[src/rtl/pic_irq_control.sv]
// pic_irq_control: 8259-style interrupt path downstream of the mask block.
// Latches requests into IRR, resolves rotating priority against ISR, raises
// INT, runs the two-pulse INTA handshake that returns the vector, and
// services EOI commands.
//
// state  | meaning
// S_IDLE | waiting for first INTA falling edge, INT may be asserted
// S_ACK1 | first INTA seen, winner latched, waiting for second INTA edge
module pic_irq_control #(
  parameter int NUM_IR = 8
) (
  input  logic              i_clk,
  input  logic              i_rst_n,
  input  logic [NUM_IR-1:0] i_ir,
  input  logic [NUM_IR-1:0] i_imr,
  input  logic              i_ltim,
  input  logic              i_aeoi,
  input  logic [4:0]        i_icw2_t,
  input  logic              i_inta_n,
  input  logic              i_eoi_valid,
  input  logic              i_eoi_specific,
  input  logic [2:0]        i_eoi_level,
  input  logic              i_rotate,
  output logic              o_int,
  output logic [7:0]        o_vec,
  output logic              o_vec_valid,
  output logic [NUM_IR-1:0] o_irr,
  output logic [NUM_IR-1:0] o_isr
);

  typedef enum logic {S_IDLE, S_ACK1} state_t;

  state_t      r_state, w_state_next;
  logic [7:0]  r_irr, r_isr, r_ir_d, r_blk;
  logic [2:0]  r_lp, r_id;
  logic        r_spur, r_inta_d, r_int, r_vec_valid;
  logic [7:0]  r_vec;

  logic [7:0]  w_cand, w_ir_rise, w_irr_next, w_blk_next;
  logic [3:0]  w_cand_top, w_isr_top;
  logic [2:0]  w_cand_rank, w_isr_rank, w_take_id, w_eoi_lvl;
  logic        w_elig, w_inta_edge, w_id_load, w_vec_load, w_eoi_hit;
  logic [7:0]  w_ack_set, w_aeoi_clr, w_eoi_clr;

  // Highest-priority set bit of v; priority starts at lp+1 and wraps.
  // Returns {found, id}. Later iterations are higher priority and override.
  function automatic logic [3:0] f_top(input logic [7:0] v, input logic [2:0] lp);
    logic [3:0] res;
    logic [2:0] idx;
    res = 4'd0;
    for (int k = 7; k >= 0; k--) begin
      idx = lp + 3'(k + 1);
      if (v[idx]) res = {1'b1, idx};
    end
    return res;
  endfunction

  // Priority resolution: rank 0 is the highest priority level.
  always_comb begin
    w_cand      = r_irr & ~i_imr;
    w_cand_top  = f_top(w_cand, r_lp);
    w_isr_top   = f_top(r_isr, r_lp);
    w_cand_rank = w_cand_top[2:0] - r_lp - 3'd1;
    w_isr_rank  = w_isr_top[2:0] - r_lp - 3'd1;
    w_elig      = w_cand_top[3] && (!w_isr_top[3] || (w_cand_rank < w_isr_rank));
    w_inta_edge = r_inta_d & ~i_inta_n;
    w_take_id   = w_elig ? w_cand_top[2:0] : 3'd7;
  end

  // FSM state register.
  always_ff @(posedge i_clk or negedge i_rst_n) begin
    if (!i_rst_n) r_state <= S_IDLE;
    else          r_state <= w_state_next;
  end

  // FSM next-state logic: each INTA falling edge advances the handshake.
  always_comb begin
    w_state_next = r_state;
    case (r_state)
      S_IDLE:  if (w_inta_edge) w_state_next = S_ACK1;
      S_ACK1:  if (w_inta_edge) w_state_next = S_IDLE;
      default: w_state_next = S_IDLE;
    endcase
  end

  // FSM outputs: acknowledge set on first edge, vector load / AEOI on second.
  always_comb begin
    w_ack_set  = 8'd0;
    w_aeoi_clr = 8'd0;
    w_id_load  = 1'b0;
    w_vec_load = 1'b0;
    case (r_state)
      S_IDLE: if (w_inta_edge) begin
        w_id_load = 1'b1;
        if (w_elig) w_ack_set = 8'd1 << w_cand_top[2:0];
      end
      S_ACK1: if (w_inta_edge) begin
        w_vec_load = 1'b1;
        if (i_aeoi && !r_spur) w_aeoi_clr = 8'd1 << r_id;
      end
      default: ;
    endcase
  end

  // EOI decode works on the pre-edge ISR; an empty target is a no-op.
  always_comb begin
    w_eoi_hit = 1'b0;
    w_eoi_lvl = 3'd0;
    if (i_eoi_valid) begin
      if (i_eoi_specific) begin
        w_eoi_hit = r_isr[i_eoi_level];
        w_eoi_lvl = i_eoi_level;
      end else begin
        w_eoi_hit = w_isr_top[3];
        w_eoi_lvl = w_isr_top[2:0];
      end
    end
    w_eoi_clr = w_eoi_hit ? (8'd1 << w_eoi_lvl) : 8'd0;
  end

  // IRR update; in level mode an acked line stays blocked until it drops.
  always_comb begin
    w_ir_rise  = i_ir & ~r_ir_d;
    w_blk_next = (r_blk | w_ack_set) & i_ir;
    if (i_ltim) w_irr_next = i_ir & ~(r_blk | w_ack_set);
    else        w_irr_next = (r_irr | w_ir_rise) & i_ir & ~w_ack_set;
  end

  // Datapath registers: IRR/ISR, priority pointer, latched id, vector, INT.
  always_ff @(posedge i_clk or negedge i_rst_n) begin
    if (!i_rst_n) begin
      r_irr       <= 8'd0;
      r_isr       <= 8'd0;
      r_ir_d      <= 8'd0;
      r_blk       <= 8'd0;
      r_lp        <= 3'd7;
      r_id        <= 3'd0;
      r_spur      <= 1'b0;
      r_inta_d    <= 1'b1;
      r_int       <= 1'b0;
      r_vec       <= 8'd0;
      r_vec_valid <= 1'b0;
    end else begin
      r_ir_d      <= i_ir;
      r_inta_d    <= i_inta_n;
      r_irr       <= w_irr_next;
      r_blk       <= w_blk_next;
      r_isr       <= (r_isr & ~w_eoi_clr & ~w_aeoi_clr) | w_ack_set;
      if (w_eoi_hit && i_rotate) r_lp <= w_eoi_lvl;
      if (w_id_load) begin
        r_id   <= w_take_id;
        r_spur <= !w_elig;
      end
      r_vec_valid <= w_vec_load;
      if (w_vec_load) r_vec <= {i_icw2_t, r_id};
      r_int       <= (w_state_next == S_IDLE) && w_elig;
    end
  end

  assign o_int       = r_int;
  assign o_vec       = r_vec;
  assign o_vec_valid = r_vec_valid;
  assign o_irr       = r_irr;
  assign o_isr       = r_isr;

endmodule

[config.mk]
export PLATFORM = asap7
export DESIGN_NAME = pic_irq_control
export DESIGN_NICKNAME = d
export VERILOG_FILES = /design/src/rtl/pic_irq_control.sv
export SDC_FILE = /design/constraint.sdc
export NUM_CORES = 1
export LEC_CHECK = 0
export ABC_CLOCK_PERIOD_IN_PS = 1050
export CORE_MARGIN = 1
export CORE_UTILIZATION = 60
export CORNER = BC
export DETAILED_ROUTE_END_ITERATION = 6
export DONT_BUFFER_PORTS = 1
export HOLD_SLACK_MARGIN = 6.0
export PLACE_DENSITY_LB_ADDON = 0.15
export SYNTH_ARGS = -nofsm -noshare
export SYNTH_HDL_FRONTEND = slang
export SYNTH_SLANG_ARGS = --single-unit
export TNS_END_PERCENT = 5
[constraint.sdc]
# times in ps, capacitances in fF
create_clock -name i_clk -period 1050 [get_ports i_clk]
set_clock_uncertainty 15 [all_clocks]
set_input_delay 315 -clock i_clk [delete_from_list [all_inputs] [get_ports i_clk]]
set_output_delay 315 -clock i_clk [all_outputs]
set_load 0.5 [all_outputs]
==> results of run 1 <==
[layer usage]
metal | vias up | routed length (um) | track usage [%]
M1 | 1963 | - | -
M2 | 2928 | 519 | 26.8
M3 | 447 | 747 | 22.8
M4 | 61 | 201 | 3.37
M5 | 0 | 57 | 2.57
M6 | 0 | 0 | 0
M7 | - | 0 | 0
[critical path: cells and delay by family]
family          cells  cell delay [ps]
buf+inv             1               11
xor+xnor            1               31
compound gates      9              225
fa+ha+maj           1               26
simple gates        4               89
[through the flow]
stage	utilization [%]	area, um2
floorplan	-	71.4
global placement	63.3	71.3
detailed placement	63.3	71.3
CTS	64.4	72.5
global route	64.4	72.5
finish	64.4	72.5
[cell families after synthesis]
kind of cell / Yosys count
AND/OR/NAND/NOR: 193
AO/OA/AOI/OAI: 188
buffers and inverters: 93
flip-flops: 51
XOR/XNOR: 11
adder cells (fa/ha/maj): 2
other: 1
[Yosys cell counts (11+ instances only)]
library cell   n
DFFASRHQNx1   51
AOI21x1       18
NAND2x1       35
BUFx2         14
OR3x1         62
OR2x2         16
OA21x2        26
AND3x1        14
AO32x1        11
NOR3x1        12
INVx1         63
OAI21x1       14
AND2x2        27
AO21x1        25
OA211x2       44
[flip-flops by register name (all words and copies together) (netlist names)]
register	cells
o_irr	8
o_isr	8
o_vec	8
r_blk	8
r_ir_d	8
r_id	3
r_lp	3
o_int	1
o_vec_valid	1
r_inta_d	1
r_spur	1
r_state	1
[worst paths after layout]
path                            cells after the start  slack [ps]  startpoint   endpoint
worst max-delay path                               16         369    i_imr[0]   r_blk[0]
worst min-delay path                                2          33    r_blk[7]   r_blk[7]
worst max register to register                     16         448     r_lp[2]   r_blk[0]
worst min register to register                      2          33    r_blk[7]   r_blk[7]
max in group asynchronous                           0         762     i_rst_n    r_lp[2]
min in group asynchronous                           0         233     i_rst_n  r_ir_d[6]
[area by class of cell]
cell class / instances / area (um2)
multi-input combinational: 394 / 44.3
fill: 603 / 40.1
sequential: 51 / 19.3
inverter: 66 / 2.97
tap: 78 / 2.27
tie: 51 / 2.23
clock buffer: 6 / 0.744
clock inverter: 2 / 0.423
timing repair buffer: 2 / 0.175
==> flow_summary.json, run 1 <==
{
  "setup_ws_ps": 369,
  "crit_type": "primary input to flop",
  "clock_latency_ps": 46,
  "layout_commonest_cell": "INVx1",
  "hold_viol": 0,
  "drive_gt1_share_pct": 26.9,
  "clockBufferDepth": 2,
  "syn_area_um2": 69.2,
  "htree_levels": 2,
  "grt_max_degree": 52,
  "hold_class": "flop to flop",
  "place_inst": 642,
  "synthAdderAreaFrac_pct": 0.590,
  "cts_tree": "built",
  "vias": 5399,
  "synth_compound_area_share_pct": 34.5,
  "tns_ps": 0,
  "finalWirelength_um": 1530,
  "clock-sinks": 51,
  "io_buffers": 0,
  "dpl.hpwl_um": 1190,
  "die_h_um": 12.7,
  "slew_viol_final": 0,
  "max-slew-margin-rel_pct": 58.6,
  "areaGrowthSynthToFinish_pct": 4.76,
  "synth.top_cell.area_share_pct": 27.9,
  "synthArstFlopShare_pct": 100,
  "fp.coreArea_um2": 113,
  "status": "finished, final reports clean",
  "synth-simple-area-share_pct": 26.4,
  "start_util_pct": 61.4,
  "critPathMaxStageDelay_ps": 34,
  "syn_inst": 539,
  "path_clk_slew_ps": 22,
  "die_w_um": 12.7,
  "crit_top_cell": "OA211x2",
  "grt_pass1_vias": 4807,
  "synth-seq-cells": 51,
  "ant_nets": 0,
  "cts_hold_buf": 0,
  "synth_top_area_cell": "DFFASRHQNx1",
  "synth_xor_area_share_pct": 2.59,
  "startpoint_type": "primary input",
  "drt-initial-drc-count": 132,
  "hold_ws_ps": 33.4,
  "worstPathMaxFanout": 13,
  "rsz0062_at_grt": "false",
  "cp.arrival_ps": 707,
  "place_congestion": 0.620,
  "pin_count": 58,
  "post-cts-setup-buffers": 0,
  "fmax_mhz": 1470,
  "avgSynthCellArea_um2": 0.128,
  "crit_required_ps": 1076,
  "drv_cap": 0,
  "ys_warn_count": 1,
  "n_antenna_cell": 0,
  "die-area_um2": 162,
  "fin_crit_ps": 681,
  "grt_use_total_pct": 11.3,
  "vias_per_cell": 8.31,
  "route.detailed.drc": 0,
  "critPathSlowestCell": "OA31x2",
  "rows": 39,
  "setup_viol": 0,
  "root_buffer": "BUFx4",
  "fin_cells": 650,
  "grt_pass1_wl_um": 2410,
  "synth_comb_area_leader": "compound AO/OA/AOI/OAI gates",
  "wl_per_cell_um": 2.35,
  "cts_resized": 0,
  "grt_remaining_overflow": 0,
  "path_cells": "OR3x1, OA211x2, AOI211x1, OR2x2, OA33x2, OA211x2, OA21x2, INVx2, FAx1, XNOR2x2, AND3x1, AO21x1, OR4x1, OA211x2, OA31x2, AO22x1",
  "cts_buffers": 5,
  "drt_first_pass_iters": 5,
  "synth_cell_type_count": 43,
  "final_cell_mix": "INVx1, OR3x1, DFFASRHQNx1, TIEHIx1, OA211x2",
  "synth.area.top_cells": "DFFASRHQNx1, OR3x1, OA211x2, NAND2x1, INVx1",
  "nets": 605,
  "ys.flop_type": "DFFASRHQNx1",
  "setup.worst_path.end_class": "flop",
  "period_share_pct": 64.9,
  "dp_worst_setup_slack_ps": 326,
  "ys_seq_area_share_pct": 27.9,
  "worstMarginPinSlew_ps": 132
}
Power of run 1 is not shown: default switching activity piles up to over one toggle a cycle in this logic, so the estimate is an artifact.
==> run 2, diff against run 1 <==
--- a/config.mk
+++ b/config.mk
@@ -5,7 +5,8 @@
 export SDC_FILE = /design/constraint.sdc
 export NUM_CORES = 1
 export LEC_CHECK = 0
-export ABC_CLOCK_PERIOD_IN_PS = 1050
+export ABC_AREA = 1
+export ABC_CLOCK_PERIOD_IN_PS = 630
 export CORE_MARGIN = 1
 export CORE_UTILIZATION = 60
 export CORNER = BC
==> constraint.sdc (replaced) <==
# times in ps, capacitances in fF
create_clock -name i_clk -period 630 [get_ports i_clk]
set_clock_uncertainty 15 [all_clocks]
set_input_delay 189 -clock i_clk [delete_from_list [all_inputs] [get_ports i_clk]]
set_output_delay 189 -clock i_clk [all_outputs]
set_load 0.5 [all_outputs]
==> run 2 against run 1 <==
  * Worst setup slack worse by 310 ps
  * Non-clock buffer count up 3
  * Utilization up 0.53 points
  * Flip-flop and latch count unchanged
  * Critical path depth up 8
  * Synthesized cell count up 11%
  * Area after synthesis up 0.84%
  * Sequential share of layout area down 0.35 points
  * Register-to-register slack worse by 390 ps
  * Largest cell class unchanged
==> flow_summary.json, run 2 <==
{
  "drv_cap": 0,
  "setup_ws_ps": 61.4,
  "place_congestion": 0.599,
  "clock_latency_ps": 43,
  "areaGrowthSynthToFinish_pct": 5.27,
  "setup.worst_path.end_class": "flop",
  "ys_warn_count": 1,
  "post-cts-setup-buffers": 0,
  "rsz0062_at_grt": "false",
  "place_area_um2": 72.8,
  "routed-wl-m4_um": 128,
  "synth_top_area_cell": "DFFASRHQNx1",
  "fp.coreArea_um2": 113,
  "wl_per_cell_um": 1.98,
  "synthArstFlopShare_pct": 100,
  "die-area_um2": 163,
  "synth_cell_type_count": 35,
  "fmax_mhz": 1760,
  "die_h_um": 12.8,
  "status": "finished, final reports clean",
  "drive_gt1_share_pct": 10.3,
  "synthTopCellsByCount": "INVx1, OAI21x1, NOR2x1",
  "max-slew-margin-rel_pct": 64.6,
  "finalInstanceArea_um2": 73.4,
  "yosysMostFrequentCell": "INVx1",
  "die_w_um": 12.8,
  "route.detailed.drc": 0,
  "synth.top_cell.area_share_pct": 27.7,
  "nFillCells": 645,
  "fin_crit_ps": 569,
  "final_cell_mix": "INVx1, OAI21x1, NOR2x1, NAND2x1, AOI21x1",
  "nets": 676,
  "n_antenna_cell": 0,
  "grt_remaining_overflow": 0,
  "syn_area_um2": 69.8,
  "htree_levels": 2,
  "clockBufferDepth": 2,
  "crit_required_ps": 645,
  "pin_count": 58,
  "ys_seq_area_share_pct": 27.7,
  "hold_ws_ps": 23.7,
  "grt_pass1_vias": 4748,
  "cp.arrival_ps": 584,
  "drt_first_pass_iters": 4,
  "slew_viol_final": 0,
  "startpoint_type": "flop",
  "cts_tree": "built",
  "ys.flop_type": "DFFASRHQNx1",
  "crit_type": "flop to flop",
  "hold_viol": 0,
  "path_clk_slew_ps": 20,
  "grt_pass1_wl_um": 2360,
  "cts_hold_buf": 0,
  "wl_m3_um": 752,
  "tns_ps": 0,
  "grt_max_degree": 52,
  "finalWirelength_um": 1430,
  "setup_viol": 0,
  "cts_resized": 0,
  "syn_inst": 596,
  "dpl.hpwl_um": 1190,
  "synth.area.top_cells": "DFFASRHQNx1, OAI21x1, AOI21x1, NOR2x1, NAND2x1",
  "hold_class": "flop to flop",
  "synth-seq-cells": 51,
  "layout_commonest_cell": "INVx1",
  "cts_buffers": 5,
  "dp_worst_setup_slack_ps": 36.5,
  "drt-initial-drc-count": 81,
  "avgSynthCellArea_um2": 0.117,
  "worstMarginPinSlew_ps": 113,
  "period_share_pct": 90.3,
  "rows": 39,
  "start_util_pct": 61.7,
  "root_buffer": "BUFx4",
  "clock-sinks": 51,
  "io_buffers": 0,
  "worstPathMaxFanout": 22,
  "ant_nets": 0,
  "vias_per_cell": 7.16,
  "wl_m2_um": 492,
  "grt_use_total_pct": 11.0,
  "vias": 5145
}
[run 2: cell types whose count changed after synthesis, sizes merged, moves of 16 or more]
cell   previous run  this run
AO21             25        48
AOI21            18        61
INV              66       110
NAND2            35        63
NAND3             3        19
NOR2             11        64
OA21             26         9
OA211            44         2
OAI21            14        83
OR3              62         3
[run 2: cell families after synthesis]
logic type,share of synthesized area (%)
AO/OA/AOI/OAI,32.0
AND/OR/NAND/NOR,28.2
buffers and inverters,9.68
flip-flops,27.7
XOR/XNOR,1.86
adder cells (fa/ha/maj),0.585
other,0.0627
[run 2: final timing paths]
check / start / to / slack (ps) / cells after the start
worst min register to register: r_blk[4] / r_blk[4] / 24 / 1
min in group asynchronous: i_rst_n / r_blk[6] / 110 / 0
max in group asynchronous: i_rst_n / r_lp[2] / 460 / 0
worst min-delay path: r_blk[4] / r_blk[4] / 24 / 1
worst max register to register: r_lp[0] / o_irr[7] / 61 / 24
worst max-delay path: r_lp[0] / o_irr[7] / 61 / 24
[run 2: stage by stage]
| step | util [%] | std cells |
|---|---|---|
| after detailed placement | 64.4 | 713 |
| after floorplan | - | 646 |
| after global placement | 64.4 | 713 |
| final | 64.9 | 719 |
| after global routing | 64.9 | 719 |
| after CTS | 64.9 | 719 |
[run 2: per-layer routing]
metal | part of all wire [%] | up-vias | track usage [%]
M6 | 0 | 0 | 0
M4 | 9.0 | 64 | 2.21
M5 | 3.8 | 0 | 2.63
M7 | 0 | - | 0
M1 | - | 1956 | -
M3 | 53 | 335 | 23.8
M2 | 34 | 2790 | 24.6
[run 2: cell type report]
type / count / area [um2] / area share, %
clock inverters: 1 / 0.0875 / 0.119
inverters: 110 / 4.93 / 6.71
clock buffers: 5 / 0.510 / 0.695
tie cells: 51 / 2.23 / 3.04
flip-flops and latches: 51 / 19.3 / 26.3
multi-input cells: 418 / 43.6 / 59.4
well taps: 78 / 2.27 / 3.10
repair buffers: 5 / 0.437 / 0.596
[run 2: critical path: stages (launching register included)]
cell and delay [ps]:
DFFASRHQNx1 78, INVx2 63, OAI21x1 25, NAND2x1 18, INVx1 9, NAND2x1 9
NAND2x1 11, NAND2x1 10, AND2x2 24, OAI21x1 12, AOI21x1 11, OAI21x1 9
AOI21x1 11, NOR2x1 18, INVx1 20, FAx1 52, NOR2x1 16, AOI21x1 9
NAND2x1 15, OAI21x1 8, NAND2x1 12, AOI21x1 25, BUFx3 30, AND2x2 21
AOI21x1 10
Power of run 2 is left out for the same reason.
==> run 3, diff against run 2 <==
--- a/config.mk
+++ b/config.mk
@@ -8,7 +8,7 @@
 export ABC_AREA = 1
 export ABC_CLOCK_PERIOD_IN_PS = 630
 export CORE_MARGIN = 1
-export CORE_UTILIZATION = 60
+export CORE_UTILIZATION = 45
 export CORNER = BC
 export DETAILED_ROUTE_END_ITERATION = 6
 export DONT_BUFFER_PORTS = 1
==> run 3 against run 2 <==
  * Maximum frequency is 3.1% higher
  * Flip-flop and latch count stayed put
  * Register-to-register slack better by 17 ps
  * Wire length is 4.6% higher
  * First-iteration DRC count is 28% lower
  * Critical endpoint is now r_id[0]
  * Global-route usage is 2.1 points lower
  * Final cell count is 1.9% higher
  * Non-clock buffer count stayed put
==> flow_summary.json, run 3 (same netlist as run 2, synthesis figures left out) <==
{
  "drt_first_pass_iters": 4,
  "die_w_um": 14.5,
  "grt_remaining_overflow": 0,
  "drt-initial-drc-count": 58,
  "fmax_mhz": 1810,
  "clock-sinks": 51,
  "clockBufferDepth": 2,
  "dp_worst_setup_slack_ps": 40.6,
  "pin_count": 58,
  "cts_hold_buf": 0,
  "rsz0062_at_grt": "false",
  "r2r-start": "r_lp[0]",
  "die-area_um2": 209,
  "clock_latency_ps": 44,
  "cts_buffers": 5,
  "r2r_setup_slack_ps": 78,
  "die_h_um": 14.5,
  "dpl.hpwl_um": 1240,
  "place_inst": 725,
  "worstReg2RegEnd": "r_id[0]",
  "fin_crit_ps": 552,
  "path_clk_slew_ps": 22,
  "worstPathMaxFanout": 18,
  "final_cell_mix": "INVx1, OAI21x1, NOR2x1, NAND2x1, AOI21x1",
  "finalWirelength_um": 1490,
  "grt_max_degree": 52,
  "vias": 5042,
  "place_area_um2": 73.2,
  "slew_viol_final": 0,
  "nets": 676,
  "route.detailed.drc": 0,
  "cts_tree": "built",
  "setup.worst_path.end_class": "flop",
  "ant_nets": 0,
  "vias_per_cell": 6.88,
  "grt_use_total_pct": 8.89,
  "finalInstanceArea_um2": 74.1,
  "startpoint_type": "flop",
  "max-slew-margin-rel_pct": 65.7,
  "crit_start": "r_lp[0]",
  "setup_ws_ps": 78.3,
  "htree_levels": 2,
  "worstMarginPinSlew_ps": 110,
  "place_congestion": 0.569,
  "post-cts-setup-buffers": 0,
  "status": "finished, final reports clean",
  "cp.arrival_ps": 569,
  "areaGrowthSynthToFinish_pct": 6.23,
  "endpoint": "r_id[0]",
  "hold_viol": 0,
  "drive_gt1_share_pct": 10.6,
  "tns_ps": 0,
  "wl_per_cell_um": 2.04,
  "grt_pass1_wl_um": 2400,
  "setup_viol": 0,
  "cts_resized": 0,
  "n_antenna_cell": 0,
  "drv_cap": 0,
  "io_buffers": 0,
  "rows": 45,
  "hold_class": "flop to flop",
  "fp.coreArea_um2": 151,
  "crit_required_ps": 647,
  "ff2ff_path_depth": 21,
  "crit_type": "flop to flop",
  "period_share_pct": 87.6,
  "fin_cells": 733,
  "root_buffer": "BUFx4",
  "grt_pass1_vias": 4701,
  "layout_commonest_cell": "INVx1",
  "start_util_pct": 46.2
}
## run 3: cell types whose count changed in the layout (fill, tap and decap cells not counted)
cell / before / now
BUFx12: 0 / 1
INVx3: 1 / 2
INVx4: 2 / 1
INVx5: 0 / 1
## run 3: worst min path at each step
stage / depth (start not counted) / slack, ps / to / start
6_report: 1 / 23 / r_blk[4] / r_blk[4]
5_1_grt: 1 / 25 / r_blk[4] / r_blk[4]
4_1_cts: 1 / 24 / r_blk[4] / r_blk[4]
3_3_place_gp: 1 / 23 / r_blk[4] / r_blk[4]
2_1_floorplan: 1 / 22 / r_blk[4] / r_blk[4]
3_5_place_dp: 1 / 24 / r_blk[4] / r_blk[4]
## run 3: layout make-up
class	instances	area [um2]
repair buffers	5	0.437
tie cells	51	2.23
well taps	90	2.62
clock buffers	6	0.744
clock inverters	2	0.175
inverters	110	4.93
multi-input cells	418	43.6
fillers	837	76.8
flip-flops and latches	51	19.3
## run 3: worst max-delay path: stages, from the launching register on
cell and delay (ps):
DFFASRHQNx1 67, BUFx3 36, XOR2x2 60, OAI21x1 22, AOI21x1 16, NOR2x1 29, AND3x1 18, OR2x2 17
OAI21x1 9, AND2x2 16, NOR2x1 10, AO21x1 20, FAx1 52, NOR2x1 16, AOI21x1 10, NAND2x1 14
OAI21x1 8, NAND2x1 12, AOI21x1 21, BUFx3 29, NAND2x1 15, OA21x2 18
## run 3: per-layer routing
layer / track usage (%) / up-vias / routed length, um
M7: 0 / - / 0
M6: 0 / 0 / 0
M5: 2.63 / 0 / 70
M4: 1.70 / 55 / 110
M3: 18.7 / 255 / 752
M2: 20.2 / 2776 / 560
M1: - / 1956 / -
## run 3: metrics by stage
stage / hold WS, ps / util [%]
finish: 23.4 / 49.1
global route: 24.9 / 49.1
CTS: 23.8 / 49.1
detailed placement: 23.6 / 48.5
global placement: 22.9 / 48.5
floorplan: 21.9 / -
Power of run 3 is left out for the same reason.
